[src/rtl/sb_pkg.sv]
// Shared types for the store buffer: store size codes and the buffered entry layout.
package sb_pkg;

    typedef enum logic [1:0] {
        SZ_BYTE = 2'b00,
        SZ_HALF = 2'b01,
        SZ_WORD = 2'b10
    } sz_e;

    typedef struct packed {
        logic [31:0] addr;
        logic [31:0] data;
        sz_e         size;
        logic [31:0] pc;
        logic [3:0]  mask;
        logic [31:0] aligned;
    } sb_entry_t;

    // Size code 11 behaves as a word store.
    function automatic sz_e norm_size(input logic [1:0] s);
        case (s)
            2'b00:   return SZ_BYTE;
            2'b01:   return SZ_HALF;
            default: return SZ_WORD;
        endcase
    endfunction

endpackage

[src/rtl/sb_lane_gen.sv]
// Byte-lane mask and lane-aligned data for a store, from address low bits and size.
module sb_lane_gen
    import sb_pkg::*;
(
    input  logic [1:0]  addr_lo,
    input  logic [1:0]  size,
    input  logic [31:0] data,
    output logic [3:0]  mask,
    output logic [31:0] aligned
);

    always_comb begin
        mask    = 4'b1111;
        aligned = data;
        case (norm_size(size))
            SZ_BYTE: begin
                mask    = 4'b0001 << addr_lo;
                aligned = {4{data[7:0]}};
            end
            SZ_HALF: begin
                mask    = addr_lo[1] ? 4'b1100 : 4'b0011;
                aligned = {2{data[15:0]}};
            end
            default: ;
        endcase
    end

endmodule

[src/rtl/store_buffer.sv]
// In-order store buffer between MEM-stage store issue and data memory,
// with byte-merged store-to-load forwarding from all pending entries.
module store_buffer
    import sb_pkg::*;
#(
    parameter int unsigned DEPTH = 4
) (
    input  logic                     clk,
    input  logic                     reset,
    input  logic                     st_valid,
    output logic                     st_ready,
    input  logic [31:0]              st_addr,
    input  logic [31:0]              st_data,
    input  logic [1:0]               st_size,
    input  logic [31:0]              st_pc,
    input  logic                     dm_grant,
    output logic                     dm_we,
    output logic                     dm_sw,
    output logic                     dm_sh,
    output logic                     dm_sb,
    output logic [31:0]              dm_addr,
    output logic [31:0]              dm_wd,
    output logic [31:0]              dm_pc,
    input  logic [31:0]              ld_addr,
    input  logic [31:0]              dm_rd,
    output logic [31:0]              ld_data,
    output logic [3:0]               ld_hit,
    output logic                     empty,
    output logic                     full,
    output logic [$clog2(DEPTH):0]   count
);

    localparam int unsigned PW = $clog2(DEPTH);
    localparam int unsigned CW = PW + 1;

    sb_entry_t        ent_q [DEPTH];
    sb_entry_t        ent_d [DEPTH];
    logic [DEPTH-1:0] valid_q, valid_d;
    logic [PW-1:0]    wr_ptr_q, wr_ptr_d;
    logic [PW-1:0]    rd_ptr_q, rd_ptr_d;
    logic [CW-1:0]    count_q, count_d;

    logic             push, pop;
    logic [3:0]       new_mask;
    logic [31:0]      new_aligned;
    sb_entry_t        head;
    sb_entry_t        new_ent;

    logic             unused_ld_lo;
    assign unused_ld_lo = ^ld_addr[1:0];

    sb_lane_gen u_lane_gen (
        .addr_lo (st_addr[1:0]),
        .size    (st_size),
        .data    (st_data),
        .mask    (new_mask),
        .aligned (new_aligned)
    );

    assign empty    = (count_q == '0);
    assign full     = (count_q == CW'(DEPTH));
    assign st_ready = !full;
    assign count    = count_q;

    assign push = st_valid && st_ready;
    assign pop  = !empty && dm_grant;
    assign head = ent_q[rd_ptr_q];

    always_comb begin
        new_ent.addr    = st_addr;
        new_ent.data    = st_data;
        new_ent.size    = norm_size(st_size);
        new_ent.pc      = st_pc;
        new_ent.mask    = new_mask;
        new_ent.aligned = new_aligned;
    end

    // Push and pop can never target the same slot: that needs empty (no pop) or full (no push).
    always_comb begin
        ent_d    = ent_q;
        valid_d  = valid_q;
        wr_ptr_d = wr_ptr_q;
        rd_ptr_d = rd_ptr_q;
        count_d  = count_q;
        if (push) begin
            ent_d[wr_ptr_q]   = new_ent;
            valid_d[wr_ptr_q] = 1'b1;
            wr_ptr_d          = wr_ptr_q + 1'b1;
        end
        if (pop) begin
            valid_d[rd_ptr_q] = 1'b0;
            rd_ptr_d          = rd_ptr_q + 1'b1;
        end
        case ({push, pop})
            2'b10:   count_d = count_q + 1'b1;
            2'b01:   count_d = count_q - 1'b1;
            default: count_d = count_q;
        endcase
    end

    always_ff @(posedge clk) begin
        if (reset) begin
            valid_q  <= '0;
            wr_ptr_q <= '0;
            rd_ptr_q <= '0;
            count_q  <= '0;
        end else begin
            valid_q  <= valid_d;
            wr_ptr_q <= wr_ptr_d;
            rd_ptr_q <= rd_ptr_d;
            count_q  <= count_d;
        end
    end

    always_ff @(posedge clk) begin
        ent_q <= ent_d;
    end

    always_comb begin
        dm_we   = pop && !reset;
        dm_sw   = dm_we && (head.size == SZ_WORD);
        dm_sh   = dm_we && (head.size == SZ_HALF);
        dm_sb   = dm_we && (head.size == SZ_BYTE);
        dm_addr = head.addr;
        dm_wd   = head.data;
        dm_pc   = head.pc;
    end

    // Walk oldest to youngest so a younger matching entry overwrites an older one per lane.
    logic [31:0]   fwd_data;
    logic [3:0]    fwd_hit;
    logic [PW-1:0] idx;

    always_comb begin
        fwd_data = dm_rd;
        fwd_hit  = '0;
        idx      = '0;
        for (int unsigned i = 0; i < DEPTH; i++) begin
            idx = rd_ptr_q + PW'(i);
            if (valid_q[idx] && (ent_q[idx].addr[31:2] == ld_addr[31:2])) begin
                for (int unsigned l = 0; l < 4; l++) begin
                    if (ent_q[idx].mask[l]) begin
                        fwd_data[8*l +: 8] = ent_q[idx].aligned[8*l +: 8];
                        fwd_hit[l]         = 1'b1;
                    end
                end
            end
        end
    end

    assign ld_data = reset ? dm_rd : fwd_data;
    assign ld_hit  = reset ? 4'b0000 : fwd_hit;

endmodule
[config.mk]
export PLATFORM = ihp-sg13g2
export DESIGN_NAME = store_buffer
export DESIGN_NICKNAME = d
export VERILOG_FILES = /design/src/rtl/sb_pkg.sv /design/src/rtl/sb_lane_gen.sv /design/src/rtl/store_buffer.sv
export SDC_FILE = /design/constraint.sdc
export NUM_CORES = 1
export LEC_CHECK = 0
export BUFFER_PORTS_ARGS = -buffer_cell sg13g2_buf_2
export CORE_MARGIN = 20
export CORE_UTILIZATION = 35
export DETAILED_ROUTE_END_ITERATION = 6
export GPL_TIMING_DRIVEN = 1
export SLEW_MARGIN = 40
export SYNTH_ARGS = -nofsm -noshare
export SYNTH_HDL_FRONTEND = slang
export SYNTH_SLANG_ARGS = --single-unit
[constraint.sdc]
create_clock -name clk -period 5.31 [get_ports clk]
set_clock_uncertainty 0.05 [all_clocks]
set_input_delay 1.3275 -clock clk [delete_from_list [all_inputs] [get_ports clk]]
set_output_delay 1.3275 -clock clk [all_outputs]
set_load 0.05 [all_outputs]
[ihp-sg13g2_excerpts/config.mk]
# Some lines of ihp-sg13g2/config.mk
# A value set with ?= is a default, which the design's own settings replace.
export DONT_USE_CELLS += \
sg13g2_lgcp_1 \
sg13g2_sighold \
sg13g2_slgcp_1 \
sg13g2_dfrbp_2
export IO_PLACER_V ?= Metal2
export IO_PLACER_H ?= Metal3
export MIN_ROUTING_LAYER    ?= Metal2
export MAX_ROUTING_LAYER    ?= Metal5
[ihp-sg13g2_excerpts/tech.lef]
# Some lines of ihp-sg13g2/lef/sg13g2_tech.lef
LAYER Metal2
  TYPE ROUTING ;
  DIRECTION VERTICAL ;
  PITCH 0.48 ;
  WIDTH 0.20 ;
END Metal2
LAYER Metal3
  TYPE ROUTING ;
  DIRECTION HORIZONTAL ;
  PITCH 0.42 ;
  WIDTH 0.20 ;
END Metal3
LAYER Metal4
  TYPE ROUTING ;
  DIRECTION VERTICAL ;
  PITCH 0.48 ;
  WIDTH 0.20 ;
END Metal4
LAYER Metal5
  TYPE ROUTING ;
  DIRECTION HORIZONTAL ;
  PITCH 0.42 ;
  WIDTH 0.20 ;
END Metal5
# Some lines of ihp-sg13g2/lef/sg13g2_stdcell.lef
SITE CoreSite
  CLASS CORE ;
  SIZE 0.48 BY 3.78 ;
END CoreSite
[ihp-sg13g2_excerpts/setRC.tcl]
# Some lines of ihp-sg13g2/setRC.tcl
# Resistance in kohm and capacitance in pF, per um of wire. Final timing uses extracted values instead.
set_layer_rc -layer Metal2 -resistance 2.53519E-03 -capacitance 1.69121E-04
set_layer_rc -layer Metal3 -resistance 1.54329E-03 -capacitance 1.82832E-04
set_layer_rc -layer Metal4 -resistance 6.31424E-04 -capacitance 1.66454E-04
set_layer_rc -layer Metal5 -resistance 6.84051E-04 -capacitance 8.57431E-05
set_wire_rc -signal -resistance 2.07259E-03 -capacitance 1.73072E-04
set_wire_rc -clock -resistance 2.48603E-03 -capacitance 1.44812E-04
[ihp-sg13g2_excerpts/cells.lib]
/* Parts of the Liberty data used for synthesis and timing (excerpt, values as in the source). It
   holds, for a selection of cell families, the type with the most instances after synthesis (run
   1). It also covers part of the worst setup path after layout (run 1). Some of that path's arcs
   have their delay table, in full. The other tables are samples, cut to their first index points.
   Everything else is left out. */
/* ihp-sg13g2/lib/sg13g2_stdcell_typ_1p20V_25C.lib */
library (sg13g2_stdcell_typ_1p20V_25C) {
  delay_model : table_lookup;
  capacitive_load_unit (1,pf);
  leakage_power_unit : "1pW";
  time_unit : "1ns";
  voltage_unit : "1V";
  nom_temperature : 25;
  nom_voltage : 1.2;
  operating_conditions (sg13g2_stdcell_typ_1p20V_25C) {
    process : 1;
    temperature : 25;
    voltage : 1.2;
  }
  lu_table_template (TIMING_DELAY_7x7ds1) {
    variable_1 : input_net_transition;
    variable_2 : total_output_net_capacitance;
  }
  power_lut_template (passive_POWER_7x1ds1) {
    variable_1 : input_transition_time;
  }
  cell (sg13g2_buf_1) {
    area : 7.2576;
    cell_leakage_power : 110.317;
    pin (X) {
      direction : "output";
      function : "A";
      max_capacitance : 0.3;
    }
    pin (A) {
      direction : "input";
      capacitance : 0.00226339;
    }
  }
  cell (sg13g2_buf_2) {
    area : 9.072;
    pin (X) {
      direction : "output";
      function : "A";
      max_capacitance : 0.6;
      timing () {
        related_pin : "A";
        timing_sense : positive_unate;
        timing_type : combinational;
        cell_fall (TIMING_DELAY_7x7ds1) {
          index_1 ("0.0186, 0.0966, 0.174, 0.3294, 0.6408, 1.263, 2.5074");
          index_2 ("0.001, 0.0468, 0.078, 0.1296, 0.216, 0.36, 0.6");
          values ( \
            "0.0610477, 0.122568, 0.157706, 0.215185, 0.311077, 0.470558, 0.736255", \
            "0.0973287, 0.160149, 0.195372, 0.252816, 0.348678, 0.508213, 0.773823", \
            "0.121182, 0.185907, 0.221283, 0.278717, 0.374545, 0.533945, 0.799671", \
            "0.154834, 0.224317, 0.259635, 0.317004, 0.4127, 0.572011, 0.837483", \
            "0.200369, 0.278554, 0.314848, 0.371552, 0.466412, 0.625818, 0.890958", \
            "0.25536, 0.348347, 0.386094, 0.442896, 0.537948, 0.696205, 0.961124", \
            "0.323575, 0.436744, 0.478766, 0.539276, 0.635419, 0.794093, 1.05872" \
          );
        }
      }
    }
    pin (A) {
      direction : "input";
      capacitance : 0.00261926;
    }
  }
  cell (sg13g2_dfrbpq_1) {
    area : 48.9888;
    cell_leakage_power : 510.516;
    pin (Q) {
      direction : "output";
      function : "IQ";
      max_capacitance : 0.3;
    }
    pin (CLK) {
      direction : "input";
      capacitance : 0.00276968;
      internal_power () {
        rise_power (passive_POWER_7x1ds1) {
          index_1 ("0.0186, 0.0966");
          values ( \
            "0.0110468, 0.0106605" \
          );
        }
      }
    }
    pin (D) {
      direction : "input";
      capacitance : 0.00141962;
    }
    pin (RESET_B) {
      direction : "input";
      capacitance : 0.00508666;
    }
    ff (IQ,IQN) {
      clear : "RESET_B'";
      clocked_on : "CLK";
      next_state : "D";
    }
  }
  cell (sg13g2_inv_1) {
    area : 5.4432;
    pin (Y) {
      direction : "output";
      function : "!(A)";
      max_capacitance : 0.3;
      timing () {
        related_pin : "A";
        timing_sense : negative_unate;
        timing_type : combinational;
        cell_fall (TIMING_DELAY_7x7ds1) {
          index_1 ("0.0186, 0.0966, 0.174, 0.3294, 0.6408, 1.263, 2.5074");
          index_2 ("0.001, 0.0234, 0.039, 0.0648, 0.108, 0.18, 0.3");
          values ( \
            "0.0198838, 0.0721482, 0.106608, 0.163526, 0.258838, 0.417664, 0.68239", \
            "0.0396842, 0.11785, 0.155482, 0.21366, 0.309006, 0.467732, 0.732414", \
            "0.0504068, 0.151895, 0.196172, 0.259858, 0.357974, 0.517016, 0.781368", \
            "0.0639681, 0.20284, 0.259958, 0.33725, 0.447722, 0.613551, 0.87889", \
            "0.0825663, 0.278092, 0.355484, 0.457674, 0.59548, 0.788178, 1.07181", \
            "0.10692, 0.382434, 0.493138, 0.633677, 0.820791, 1.06594, 1.40599", \
            "0.138582, 0.518518, 0.678865, 0.883179, 1.1421, 1.4823, 1.92415" \
          );
        }
      }
    }
    pin (A) {
      direction : "input";
      capacitance : 0.00286745;
    }
  }
  cell (sg13g2_mux2_1) {
    area : 18.144;
    cell_leakage_power : 246.339;
    pin (X) {
      direction : "output";
      function : "(!S*A0)+(S*A1)";
      max_capacitance : 0.3;
    }
    pin (A0) {
      direction : "input";
      capacitance : 0.00278055;
    }
    pin (A1) {
      direction : "input";
      capacitance : 0.00288461;
    }
    pin (S) {
      direction : "input";
      capacitance : 0.00505031;
    }
  }
  cell (sg13g2_nand2_1) {
    area : 7.2576;
    cell_leakage_power : 81.2456;
    pin (Y) {
      direction : "output";
      function : "!(A*B)";
      max_capacitance : 0.3;
    }
    pin (A) {
      direction : "input";
      capacitance : 0.00288593;
    }
    pin (B) {
      direction : "input";
      capacitance : 0.00297812;
    }
  }
  cell (sg13g2_or2_1) {
    area : 9.072;
    pin (X) {
      direction : "output";
      function : "(A+B)";
      max_capacitance : 0.3;
      timing () {
        related_pin : "B";
        timing_sense : positive_unate;
        timing_type : combinational;
        cell_fall (TIMING_DELAY_7x7ds1) {
          index_1 ("0.0186, 0.0966, 0.174, 0.3294, 0.6408, 1.263, 2.5074");
          index_2 ("0.001, 0.0234, 0.039, 0.0648, 0.108, 0.18, 0.3");
          values ( \
            "0.0860163, 0.150795, 0.186651, 0.244755, 0.340859, 0.500857, 0.767174", \
            "0.117977, 0.183621, 0.219802, 0.277703, 0.373874, 0.533891, 0.800031", \
            "0.140645, 0.207804, 0.244218, 0.302437, 0.398807, 0.558768, 0.825166", \
            "0.173712, 0.24389, 0.280525, 0.338969, 0.435678, 0.595908, 0.862273", \
            "0.219241, 0.296161, 0.333912, 0.39195, 0.488291, 0.648049, 0.914875", \
            "0.278542, 0.368128, 0.406942, 0.465618, 0.561354, 0.720658, 0.987016", \
            "0.355177, 0.464747, 0.507278, 0.568846, 0.667107, 0.827075, 1.09223" \
          );
        }
      }
    }
    pin (A) {
      direction : "input";
      capacitance : 0.00246875;
    }
    pin (B) {
      direction : "input";
      capacitance : 0.00229712;
    }
  }
}
Word-level counts from Yosys, hierarchy flattened
Index checks and enable logic that the tools add are counted.

cells by class
  add/subtract/negate cells = 6
  $mul = 0
  divide/modulo/power cells = 0
  magnitude comparators = 13
  equality and inequality tests = 11
  shift operators = 1
  multiplexer cells = 76
  bitwise gates (word level) = 8
  reduce and logical (&&, ||, !) cells = 21

operators with widths
  operator                                                              number
  134-bit 2-to-1 mux                                                    9
  134-bit binary-select mux with 2-bit select                           4
  536-bit bitwise mux                                                   1
  134-bit demux with 2-bit select                                       1
  32-bit 2-to-1 mux                                                     5
  8-bit 2-to-1 mux                                                      16
  30-bit == test                                                        4
  32-bit one-hot mux with 2 select lines                                1
  4-bit 2-to-1 mux                                                      8
  1-bit 2-to-1 mux                                                      22
  3-bit >= comparator, second input constant                            5
  2-bit by 3-bit < comparator with 1-bit output, second input constant  5
  2-bit NOT with 3-bit output                                           5
  1-bit logical AND                                                     13
  1-bit binary-select mux with 2-bit select                             4
  2-bit by 1-bit == test with 1-bit output, second input constant       4
  4-bit one-hot mux with 2 select lines                                 1
  2-bit logical NOT                                                     3
  3-bit one-hot mux with 2 select lines                                 1
  2-bit by 1-bit adder with 2-bit output, second input constant         2
  2-bit adder, second input constant                                    2
  4-bit bitwise AND                                                     1
  1-bit demux with 2-bit select                                         2
  2-bit == test, second input constant                                  2
  12 further kinds                                                      15

word-level totals
  register bits = 547
  latch bits = 0
  RAM bits = 0
  memory bits (read-only) = 0
  output and inout bits = 142
  memories kept = 0

Depth between registers and ports, before layout
Gate-level depths: netlist (run 1).

  word-level depth = 14
  depth in mapped cells = 17

Cells and area by module
From an unflattened synthesis (run 1), not the netlist that was laid out.

second synthesis, totals
  cells, all modules = 2804
  area total of the unflattened synthesis = 61121.9 um^2

modules (own cells, without submodules)
  module        instances  cells each  area each (um^2)  sequential area each (um^2)
  store_buffer  1          2753        60367.1           26796.9
  sb_lane_gen   1          51          754.8             0.0

Worst setup path before layout (run 1)
OpenSTA, ideal clock, no wires.

  path kind = input to output
  start point = input ld_addr[19]
  end point = output ld_hit[2]
  data arrival time = 2.883 ns
  slack = 1.049 ns
  stages = 13
  path buffers = 4
  cell sequence = buf_1 > inv_1 > nor2_1 > nor4_1 > a22oi_1 > or3_1 > or3_1 > buf_2 > a21oi_1 > buf_4 > buf_4 > nor2_1 > a21oi_1

on the way
  longest elaborated chain between the ends = 10

RTL lines
  what                  RTL line             text
  start, declared       store_buffer.sv:24   input logic [31:0] ld_addr,
  30-bit == test        store_buffer.sv:140  if (valid_q[idx] && (ent_q[idx].addr[31:2] == ld_addr[31:2])) begin
  1-bit logical AND     store_buffer.sv:140
  4-bit 2-to-1 mux      store_buffer.sv:140
  1-bit 2-to-1 mux      store_buffer.sv:142  if (ent_q[idx].mask[l]) begin
  4-bit 2-to-1 mux      store_buffer.sv:140
  1-bit 2-to-1 mux      store_buffer.sv:142
  4-bit 2-to-1 mux      store_buffer.sv:140
  1-bit 2-to-1 mux      store_buffer.sv:142
  4-bit 2-to-1 mux (*)  store_buffer.sv:140
  4-bit 2-to-1 mux (*)  store_buffer.sv:152  assign ld_hit = reset ? 4'b0000 : fwd_hit;
  end, declared         store_buffer.sv:27   output logic [3:0] ld_hit,

Mark *: on every way between the ends. The rest lies on a longest branch, timed or not.

Final worst setup path (run 1)
  start point = input ld_addr[31]
  end point = output ld_data[15]

on the way
  longest elaborated chain between the ends = 10

RTL lines
  what                   RTL line             text
  30-bit == test         store_buffer.sv:140
  1-bit logical AND      store_buffer.sv:140
  32-bit 2-to-1 mux      store_buffer.sv:140
  8-bit 2-to-1 mux       store_buffer.sv:142
  32-bit 2-to-1 mux      store_buffer.sv:140
  8-bit 2-to-1 mux       store_buffer.sv:142
  32-bit 2-to-1 mux      store_buffer.sv:140
  8-bit 2-to-1 mux       store_buffer.sv:142
  32-bit 2-to-1 mux (*)  store_buffer.sv:140
  32-bit 2-to-1 mux (*)  store_buffer.sv:151  assign ld_data = reset ? dm_rd : fwd_data;
  end, declared          store_buffer.sv:26   output logic [31:0] ld_data,

Marked as above.

Cells and area after synthesis (run 1), for the excerpt's cell types
cells by type
  cell type                      number  area of all instances (um^2)
  mux2_1                         638     11575.9
  dfrbpq_1                       515     25229.2
  buf_1                          229     1662.0
  nand2_1                        228     1654.7
  buf_2                          58      526.2
  inv_1                          52      283.0
  or2_1                          38      344.7
  types not in the excerpt (31)  1313    17064.2
  all cells                      3071    58340.0

Cell delays on the worst setup path of the routed design (run 1)
With extracted wires. A load is pins plus wire; the timer also models wire resistance, so a delay can differ from the table's value at that load.

launch
  path kind = input to output
  arrival at the input port = 1.3275 ns

arcs
  cell type  pins     edge in and out  wire delay to the input (ns)  input transition (ns)  output load (pF)  arc delay (ns)  arrival at the output (ns)
  buf_2      A -> X   rise -> rise     0.0000                        0.0001                 0.0303            0.0911          1.4186
  inv_1      A -> Y   rise -> fall     0.0015                        0.0703                 0.0480            0.1585          1.5787
  a22oi_1    B2 -> Y  fall -> rise     0.0014                        0.1534                 0.0172            0.1993          1.7794
  nand3_1    B -> Y   rise -> fall     0.0005                        0.1851                 0.0048            0.1252          1.9050
  o21ai_1    A1 -> Y  fall -> rise     0.0001                        0.0958                 0.0168            0.2080          2.1130
  nand4_1    A -> Y   rise -> fall     0.0003                        0.1952                 0.0206            0.2849          2.3983
  nor4_1     A -> Y   fall -> rise     0.0007                        0.2692                 0.0107            0.2924          2.6914
  buf_1      A -> X   rise -> rise     0.0002                        0.2413                 0.0809            0.3408          3.0323
  mux2_1     S -> X   rise -> fall     0.0060                        0.3317                 0.0054            0.2371          3.2755
  or2_1      B -> X   fall -> fall     0.0001                        0.0420                 0.0048            0.1067          3.3822
  a21o_1     A1 -> X  fall -> fall     0.0000                        0.0326                 0.0142            0.1347          3.5170
  buf_2      A -> X   fall -> fall     0.0003                        0.0600                 0.0552            0.1512          3.6684

end of the path
  data arrival time = 3.6696 ns
  data required time = 3.9325 ns
  slack = 0.2629 ns

==> results of run 1 <==
[placed cells by master (no fill, tap or decap), types with 31 or more instances in the layout]
cell type / n
nor2_1: 150
o21ai_1: 225
mux4_1: 108
dfrbpq_1: 515
nand2b_1: 34
nand2_1: 228
a221oi_1: 45
inv_1: 52
tiehi: 515
nor2b_1: 31
buf_16: 98
a21oi_1: 205
buf_1: 312
or2_1: 38
a22oi_1: 54
and2_1: 82
mux2_1: 638
buf_2: 313
xnor2_1: 105
a21o_1: 51
[cell type report]
class / count / area, um^2
fillers: 9850 / 96800
multi-input cells: 2154 / 29300
flip-flops and latches: 515 / 25200
repair buffers: 628 / 5170
clock buffers: 98 / 4450
tie cells: 515 / 3740
inverters: 53 / 290
[stage by stage]
stage,hold slack (ns),setup WS (ns),std cells
floorplan,0.212,1.05,3585
global placement,0.222,0.357,3865
detailed placement,0.230,0.338,3865
CTS,0.239,0.326,3963
global route,0.246,0.115,3963
finish,0.237,0.263,3963
[logic make-up (layout without fill, tap and decap cells)]
| kind of cell | after synthesis | after routing | share of synthesized area |
|---|---|---|---|
| muxes | 753 | 753 | 0.271 |
| other | 1 | 515 | 0.000124 |
| xor gates and xnor gates | 118 | 118 | 0.0294 |
| AOI/OAI and AO/OA | 581 | 581 | 0.0995 |
| buffers and inverters | 401 | 779 | 0.0646 |
| DFF | 515 | 515 | 0.432 |
| and+or+nand+nor | 702 | 702 | 0.103 |
[state kept, by name, summed over array words and instances, names as in the netlist]
| register | count |
|---|---|
| rd_ptr_q | 2 |
| ent_q | 504 |
| count | 3 |
| wr_ptr_q | 2 |
| valid_q | 4 |
[layer usage]
metal | global-route usage | vias up
Metal1 | - | 12700
Metal2 | 0.203 | 11400
Metal3 | 0.147 | 674
Metal4 | 0.00398 | 31
Metal5 | 0 | -
[tightest hold or removal path, delay by kind of cell (launching register included)]
| family | cells | cell delay, ns |
|---|---|---|
| AO/OA/AOI/OAI | 1 | 0.04 |
| flip-flops | 1 | 0.17 |
| AND/OR/NAND/NOR | 1 | 0.04 |
[report_power, final]
part / switching [mW] / internal, mW
logic: 2.82 / 2.28
clock network: 1.28 / 2.68
registers: 0.572 / 6.82
total: 4.67 / 11.8
[cells in the mapped netlist, drive strengths merged, types with 20 or more instances]
library cell / n / share of area
mux2: 645 / 0.20
dfrbpq: 515 / 0.43
buf: 348 / 0.060
nand2: 228 / 0.028
o21ai: 225 / 0.035
a21oi: 206 / 0.032
nor2: 150 / 0.019
mux4: 108 / 0.071
xnor2: 105 / 0.026
and2: 82 / 0.013
a22oi: 54 / 0.010
inv: 53 / 0.0050
a21o: 51 / 0.011
a221oi: 45 / 0.011
or2: 38 / 0.0059
nand2b: 34 / 0.0053
nor2b: 31 / 0.0048
nor3: 29 / 0.0050
nand4: 28 / 0.0052
nand3: 25 / 0.0039
nor4: 20 / 0.0043
[final timing paths]
| check | startpoint | end | slack (ns) | cells after the start |
|---|---|---|---|---|
| setup reg to reg | count[0] | ent_q[417] | 2.72 | 9 |
| hold / removal | ent_q[505] | ent_q[505] | 0.24 | 2 |
| hold reg to reg | ent_q[505] | ent_q[505] | 0.24 | 2 |
| setup / recovery | ld_addr[31] | ld_data[15] | 0.26 | 12 |
==> flow_summary.ini, run 1 <==
[global_route]
antenna_found_initial = 1
gr-total-overflow = 0
grt_max_degree = 17
grt_pass1_vias = 25400
grt_pass1_wl_um = 200000
grt_util_all_layers = 0.0870

[drt]
highest_layer = Metal5
drt-pass1-iter-count = 5
antenna_left = 0
vias_per_cell = 6.25
wire_per_inst_um = 34.8
wl_metal4_um = 5620
drc = 0
drt-total-wl_um = 138000
metal2_length_um = 68500
drtIter0Drc = 1351
metal3_length_um = 63700
vias = 24800

[floorplan]
row_count = 107
die_y_um = 448
fp.dieW_um = 448
dieArea_mm2 = 0.201
io_pins = 308
nWellTaps = 0
core-area_mm2 = 0.165
initial_core_util = 0.354

[clocking]
hold_buffers = 0
worstSkewPairLatency_ns = 0.34
cts_setup_buffers = 0
ctsHtreeMaxLevel = 4
root_buffer = buf_16
clk_path_buf_depth = 3
cts_sinks = 515
cts_buffers = 82
post_cts_resized = 0
tritoncts = built
clk_pin_slew_worst_paths_ns = 0.02

[logic_synthesis]
avgSynthCellArea_um2 = 19.0
synth-seq-area-share = 0.432
synth_cells = 3071
ys_ff_latch = 515
yosysUniqueCellTypes = 38
synth_flop_cell = dfrbpq_1
syn_area_mm2 = 0.0583
ys_warn_count = 1

[power_and_ir_drop]
p_leak_nw = 6480
p_total_mw = 16.5
p_per_area_mw_per_mm2 = 241
peakVddDrop_mv = 3.87

[cells_and_area]
post-route-util = 0.413
antenna_cells = 0
final_nets = 4115
drive_above_1_share = 0.109
syn2layout_area_growth_pct = 16.9
final_cell_area_mm2 = 0.0682

[timing]
slew_violations = 0
setup_viol = 0
finalHoldViolCount = 0
slew_headroom = 0.531
fmax_mhz = 198
fin_crit_sh = 0.950
worst_slew_pin_slew_ns = 1.18
drv_fanout = 1
period_minus_slack_ns = 5.05
rsz0062_at_grt = no
fin_tns_setup_ns = 0

[placement]
hpwl_um = 112000
portBuffers = 305
globalplace.congestion = 0.556
placed_cell_area_mm2 = 0.0638

[worst_setup_path]
slowest_delay_ns = 0.34
crit_buf_inv = 4
crit_fanout = 8
cp_common_cell = buf_2
critical-path-top-delay-family = simple AND/OR/NAND/NOR gates
worst_setup_path_end_kind = output pin
critPathSlowestCell = buf_1
crit_path_cell_trace = buf_2, inv_1, a22oi_1, nand3_1, o21ai_1, nand4_1, nor4_1, buf_1, mux2_1, or2_1, a21o_1, buf_2
crit_required_ns = 3.93
worstSetupPathType = input port to output pin
crit_arrival_ns = 3.67
start_kind = input port

[run_status]
status = finished, violations left
violations = fanout limit

[job]
drv_cap = 0

[hold_path]
hold_path_class = register to register
No activity file was read; power rests on OpenSTA's default activity.
==> run 2, diff against run 1 <==
--- a/config.mk
+++ b/config.mk
@@ -10,6 +10,8 @@
 export CORE_UTILIZATION = 35
 export DETAILED_ROUTE_END_ITERATION = 6
 export GPL_TIMING_DRIVEN = 1
+export MAX_ROUTING_LAYER = Metal4
+export REMOVE_ABC_BUFFERS = 1
 export SLEW_MARGIN = 40
 export SYNTH_ARGS = -nofsm -noshare
 export SYNTH_HDL_FRONTEND = slang
==> constraint.sdc (replaced) <==
create_clock -name clk -period 5.31 [get_ports clk]
set_clock_uncertainty 0.05 [all_clocks]
set_input_delay 0.7965 -clock clk [delete_from_list [all_inputs] [get_ports clk]]
set_output_delay 0.7965 -clock clk [all_outputs]
set_load 0.05 [all_outputs]
==> run 2 against run 1 <==
Net effect:
- the flow still finishes with violations (fanout limit)
- critical path depth is 4 higher
- die area did not move
- via count fell by 1.2%
- largest cell class unchanged
==> flow_summary.ini, run 2 (synthesis results as in run 1) <==
[drt]
vias_per_cell = 6.19
metal2_length_um = 68400
drc = 0
vias = 24400
wire_per_inst_um = 34.3
metal3_length_um = 62400
drt-total-wl_um = 135000
wl_metal4_um = 4640
drt-pass1-iter-count = 5
drtIter0Drc = 1380
antenna_left = 0

[global_route]
grt_util_all_layers = 0.118
antenna_found_initial = 1
grt_max_degree = 17
grt_pass1_wl_um = 199000
grt_pass1_vias = 25800
gr-total-overflow = 0

[timing]
fin_crit_sh = 0.906
worst_slew_pin_slew_ns = 0.967
rsz0062_at_grt = no
drv_fanout = 1
slew_headroom = 0.614
period_minus_slack_ns = 4.81
fin_tns_setup_ns = 0
slew_violations = 0
finalHoldViolCount = 0
setup_viol = 0
fmax_mhz = 208

[hold_path]
hold_path_class = register to register
hold_path_end = ent_q[371]
hp-start = ent_q[371]
whs_path_depth = 2

[cells_and_area]
largest_reg_flops = 504
final_common_cell = mux2_1
drive_above_1_share = 0.108
final_nets = 4101
layout_common_cells = mux2_1, dfrbpq_1, tiehi
top_register = ent_q
final_cell_area_mm2 = 0.0681
syn2layout_area_growth_pct = 16.7
final_cells = 3950

[clocking]
cts_sinks = 515
cts_setup_buffers = 0
hold_buffers = 0
cts_buffers = 82
post_cts_resized = 0
clk_path_buf_depth = 3
worstSkewPairLatency_ns = 0.33
clk_pin_slew_worst_paths_ns = 0.03
ctsHtreeMaxLevel = 4
tritoncts = built
root_buffer = buf_16

[placement]
portBuffers = 305
dp_cells = 3851
placed_cell_area_mm2 = 0.0636
globalplace.congestion = 0.675
hpwl_um = 109000

[worst_setup_path]
startpoint = rd_ptr_q[0]
reg2reg_from = count[0]
worstSetupPathType = register to output pin
cp_common_cell = buf_1
reg2reg_depth = 8
crit_buf_inv = 7
worst_setup_path_end_kind = output pin
crit_required_ns = 4.46
crit_arrival_ns = 3.97
r2r-end = ent_q[497]
critical-path-top-delay-family = buffers and inverters
start_kind = register
critPathSlowestCell = dfrbpq_1
crit_fanout = 8
r2r_slack_ns = 2.68
crit_path_cell_trace = buf_1, buf_1, buf_1, mux4_1, xnor2_1, nand4_1, or2_1, or4_1, nor4_1, buf_1, buf_1, buf_1, a21o_1, o21ai_1, a21o_1, buf_2
slowest_delay_ns = 0.34

[power_and_ir_drop]
peakVddDrop_mv = 8.83
p_total_mw = 16.4
p_leak_nw = 6480
p_per_area_mw_per_mm2 = 241

[floorplan]
io_pins = 308
initial_core_util = 0.354
row_count = 107
die_y_um = 448
core-area_mm2 = 0.165
fp.dieW_um = 448
nWellTaps = 0
dieArea_mm2 = 0.201

[run_status]
violations = fanout limit
status = finished, violations left

[job]
drv_cap = 0
## run 2: worst min-delay path, stage by stage (launching register included)
cell and delay (ns):
dfrbpq_1 0.18, nand2_1 0.04, o21ai_1 0.04
## run 2: metrics by stage
step	worst slack, ns	hold WS (ns)	util
floorplan	-5.83	0.212	-
global placement	0.861	0.223	0.386
detailed placement	0.815	0.228	0.386
CTS	0.392	0.236	0.412
global route	0.173	0.250	0.412
finish	0.498	0.233	0.412
## run 2: cell type report
type                            count  area (um^2)
Fill cell                        9917        97000
Multi-Input combinational cell   2154        29300
Sequential cell                   515        25200
Timing Repair Buffer              614         5020
Clock buffer                       98         4450
Tie cell                          515         3740
Inverter                           53          290
Antenna cell                        1         5.44
## run 2: how the worst max path moves through the flow
| stage | end | slack [ns] | cells past startpoint |
|---|---|---|---|
| finish | ld_data[7] | 0.50 | 16 |
| detailed placement | ld_data[7] | 0.82 | 16 |
| global placement | ld_data[3] | 0.86 | 16 |
| global route | ld_data[7] | 0.17 | 16 |
| floorplan | ld_data[30] | -5.83 | 8 |
| CTS | ld_data[7] | 0.39 | 16 |
## run 2: power breakdown
group	switching, mW	total [mW]	internal, mW
combinational	2.75	5.02	2.27
clock	1.29	3.97	2.68
sequential	0.577	7.40	6.82
## run 2: layer usage
layer / part of all wire / global-route usage / up-vias
Metal2: 0.51 / 0.203 / 11300
Metal3: 0.46 / 0.144 / 517
Metal4: 0.034 / 0.00184 / 0
Metal5: 0 / - / -
Metal1: - / - / 12600
==> run 3, diff against run 2 <==
==> constraint.sdc (replaced) <==
create_clock -name clk -period 5.31 [get_ports clk]
set_clock_uncertainty 0.05 [all_clocks]
set_input_delay 0.531 -clock clk [delete_from_list [all_inputs] [get_ports clk]]
set_output_delay 0.531 -clock clk [all_outputs]
set_load 0.05 [all_outputs]
==> run 3 against run 2 <==
Net effect:
- the run still ends with fanout limit unresolved
- worst setup slack gained 0.16 ns
- register-to-register slack gained 0.12 ns
- final cell count shrank 0.10%
- first-iteration DRC count shrank 3.6%
- non-clock buffer count shrank 3
- critical path depth shrank 3
- highest routed layer unchanged
==> flow_summary.ini, run 3 (synthesis results as in run 1) <==
[worst_setup_path]
crit_buf_inv = 4
crit_fanout = 8
worstSetupPathType = register to output pin
crit_path_cell_trace = buf_1, buf_1, buf_1, mux4_1, xnor2_1, and4_1, nand4_1, nor4_2, nand4_1, a221oi_1, o21ai_1, a21o_1, buf_2
start_kind = register
crit_required_ns = 4.73
cp_common_cell = buf_1
critical-path-top-delay-family = simple AND/OR/NAND/NOR gates
worst_setup_path_end_kind = output pin
cp_num_cells = 13
critPathSlowestCell = nand4_1
reg2reg_depth = 8
slowest_delay_ns = 0.66
crit_arrival_ns = 4.07

[clocking]
root_buffer = buf_16
clk_path_buf_depth = 3
cts_sinks = 515
cts_setup_buffers = 0
worstSkewPairLatency_ns = 0.34
ctsHtreeMaxLevel = 4
cts_buffers = 82
hold_buffers = 0
clk_pin_slew_worst_paths_ns = 0.03
tritoncts = built
post_cts_resized = 0

[timing]
finalHoldViolCount = 0
period_minus_slack_ns = 4.65
rsz0062_at_grt = no
slew_headroom = 0.734
fin_crit_sh = 0.876
setup_viol = 0
drv_fanout = 1
fmax_mhz = 215
slew_violations = 0
worst_slew_pin_slew_ns = 0.666

[floorplan]
fp.dieW_um = 448
nWellTaps = 0
core-area_mm2 = 0.165
initial_core_util = 0.354
die_y_um = 448
io_pins = 308
dieArea_mm2 = 0.201
row_count = 107

[cells_and_area]
layout_common_cells = mux2_1, dfrbpq_1, tiehi
largest_reg_flops = 504
final_cells = 3946
final_common_cell = mux2_1
drive_above_1_share = 0.107
antenna_cells = 0
post-route-util = 0.412
top_register = ent_q
syn2layout_area_growth_pct = 16.6
fill_cells = 9875
final_nets = 4098

[placement]
dp_cells = 3848
portBuffers = 305
hpwl_um = 109000
globalplace.congestion = 0.656

[power_and_ir_drop]
peakVddDrop_mv = 6.09
intPower_mw = 11.8
p_leak_nw = 6480
pwr-share-comb = 0.306
p_sw_mw = 4.62
pwr-share-seq = 0.451
swShare = 0.282
p_clk_frac = 0.243
p_per_area_mw_per_mm2 = 241

[drt]
vias = 24700
drt-total-wl_um = 136000
wire_per_inst_um = 34.5
drc = 0
vias_per_cell = 6.25
antenna_left = 0
drtIter0Drc = 1331
drt-pass1-iter-count = 5

[global_route]
gr-total-overflow = 0
grt_pass1_vias = 25700
grt_max_degree = 17
grt_util_all_layers = 0.119
antenna_found_initial = 0
grt_pass1_wl_um = 199000

[hold_path]
hold_path_class = register to register
whs_path_depth = 2

[run_status]
violations = fanout limit
status = finished, violations left

[job]
drv_cap = 0
[run 3: power by group through the flow]
stage / sequential (mW) / clock, mW / combinational (mW)
2_1_floorplan: 7.47 / 0 / 5.28
3_3_place_gp: 7.40 / 0 / 4.95
3_5_place_dp: 7.44 / 0 / 5.00
4_1_cts: 7.40 / 4.01 / 5.03
5_1_grt: 7.51 / 4.16 / 5.44
6_report: 7.39 / 3.98 / 5.02
[run 3: metal layers]
| layer | track usage | vias up | wire length [um] |
|---|---|---|---|
| Metal1 | - | 12700 | - |
| Metal2 | 0.203 | 11400 | 67900 |
| Metal3 | 0.145 | 630 | 63000 |
| Metal4 | 0.00179 | 0 | 5190 |
| Metal5 | - | - | 0 |
[run 3: tightest hold or removal path, stage by stage (launching register included)]
cell and delay (ns):
dfrbpq_1 0.17, nand2_1 0.03, o21ai_1 0.04
[run 3: final timing paths]
| path | startpoint | endpoint | slack, ns |
|---|---|---|---|
| max | rd_ptr_q[1] | ld_data[6] | 0.66 |
| min | ent_q[336] | ent_q[336] | 0.23 |
| max reg2reg | count[0] | ent_q[508] | 2.80 |
| min reg2reg | ent_q[336] | ent_q[336] | 0.23 |
[run 3: through the flow]
step	hold WS (ns)	TNS, ns	setup WS (ns)	instance area, um^2	total power [mW]
6_report	0.232	0	0.660	68000	16.4
3_5_place_dp	0.227	0	0.992	63600	12.4
5_1_grt	0.244	0	0.165	68000	17.1
3_3_place_gp	0.221	0	1.09	63600	12.4
4_1_cts	0.235	0	0.580	68000	16.4
2_1_floorplan	0.212	-727.23	-5.57	58600	12.7
[run 3: final cells by class]
class / instances / area [um^2] / share of cell area
tie: 515 / 3740 / 0.0549
clock buffer: 98 / 4450 / 0.0653
multi-input combinational: 2154 / 29300 / 0.431
sequential: 515 / 25200 / 0.371
inverter: 53 / 290 / 0.00427
timing repair buffer: 611 / 4990 / 0.0734
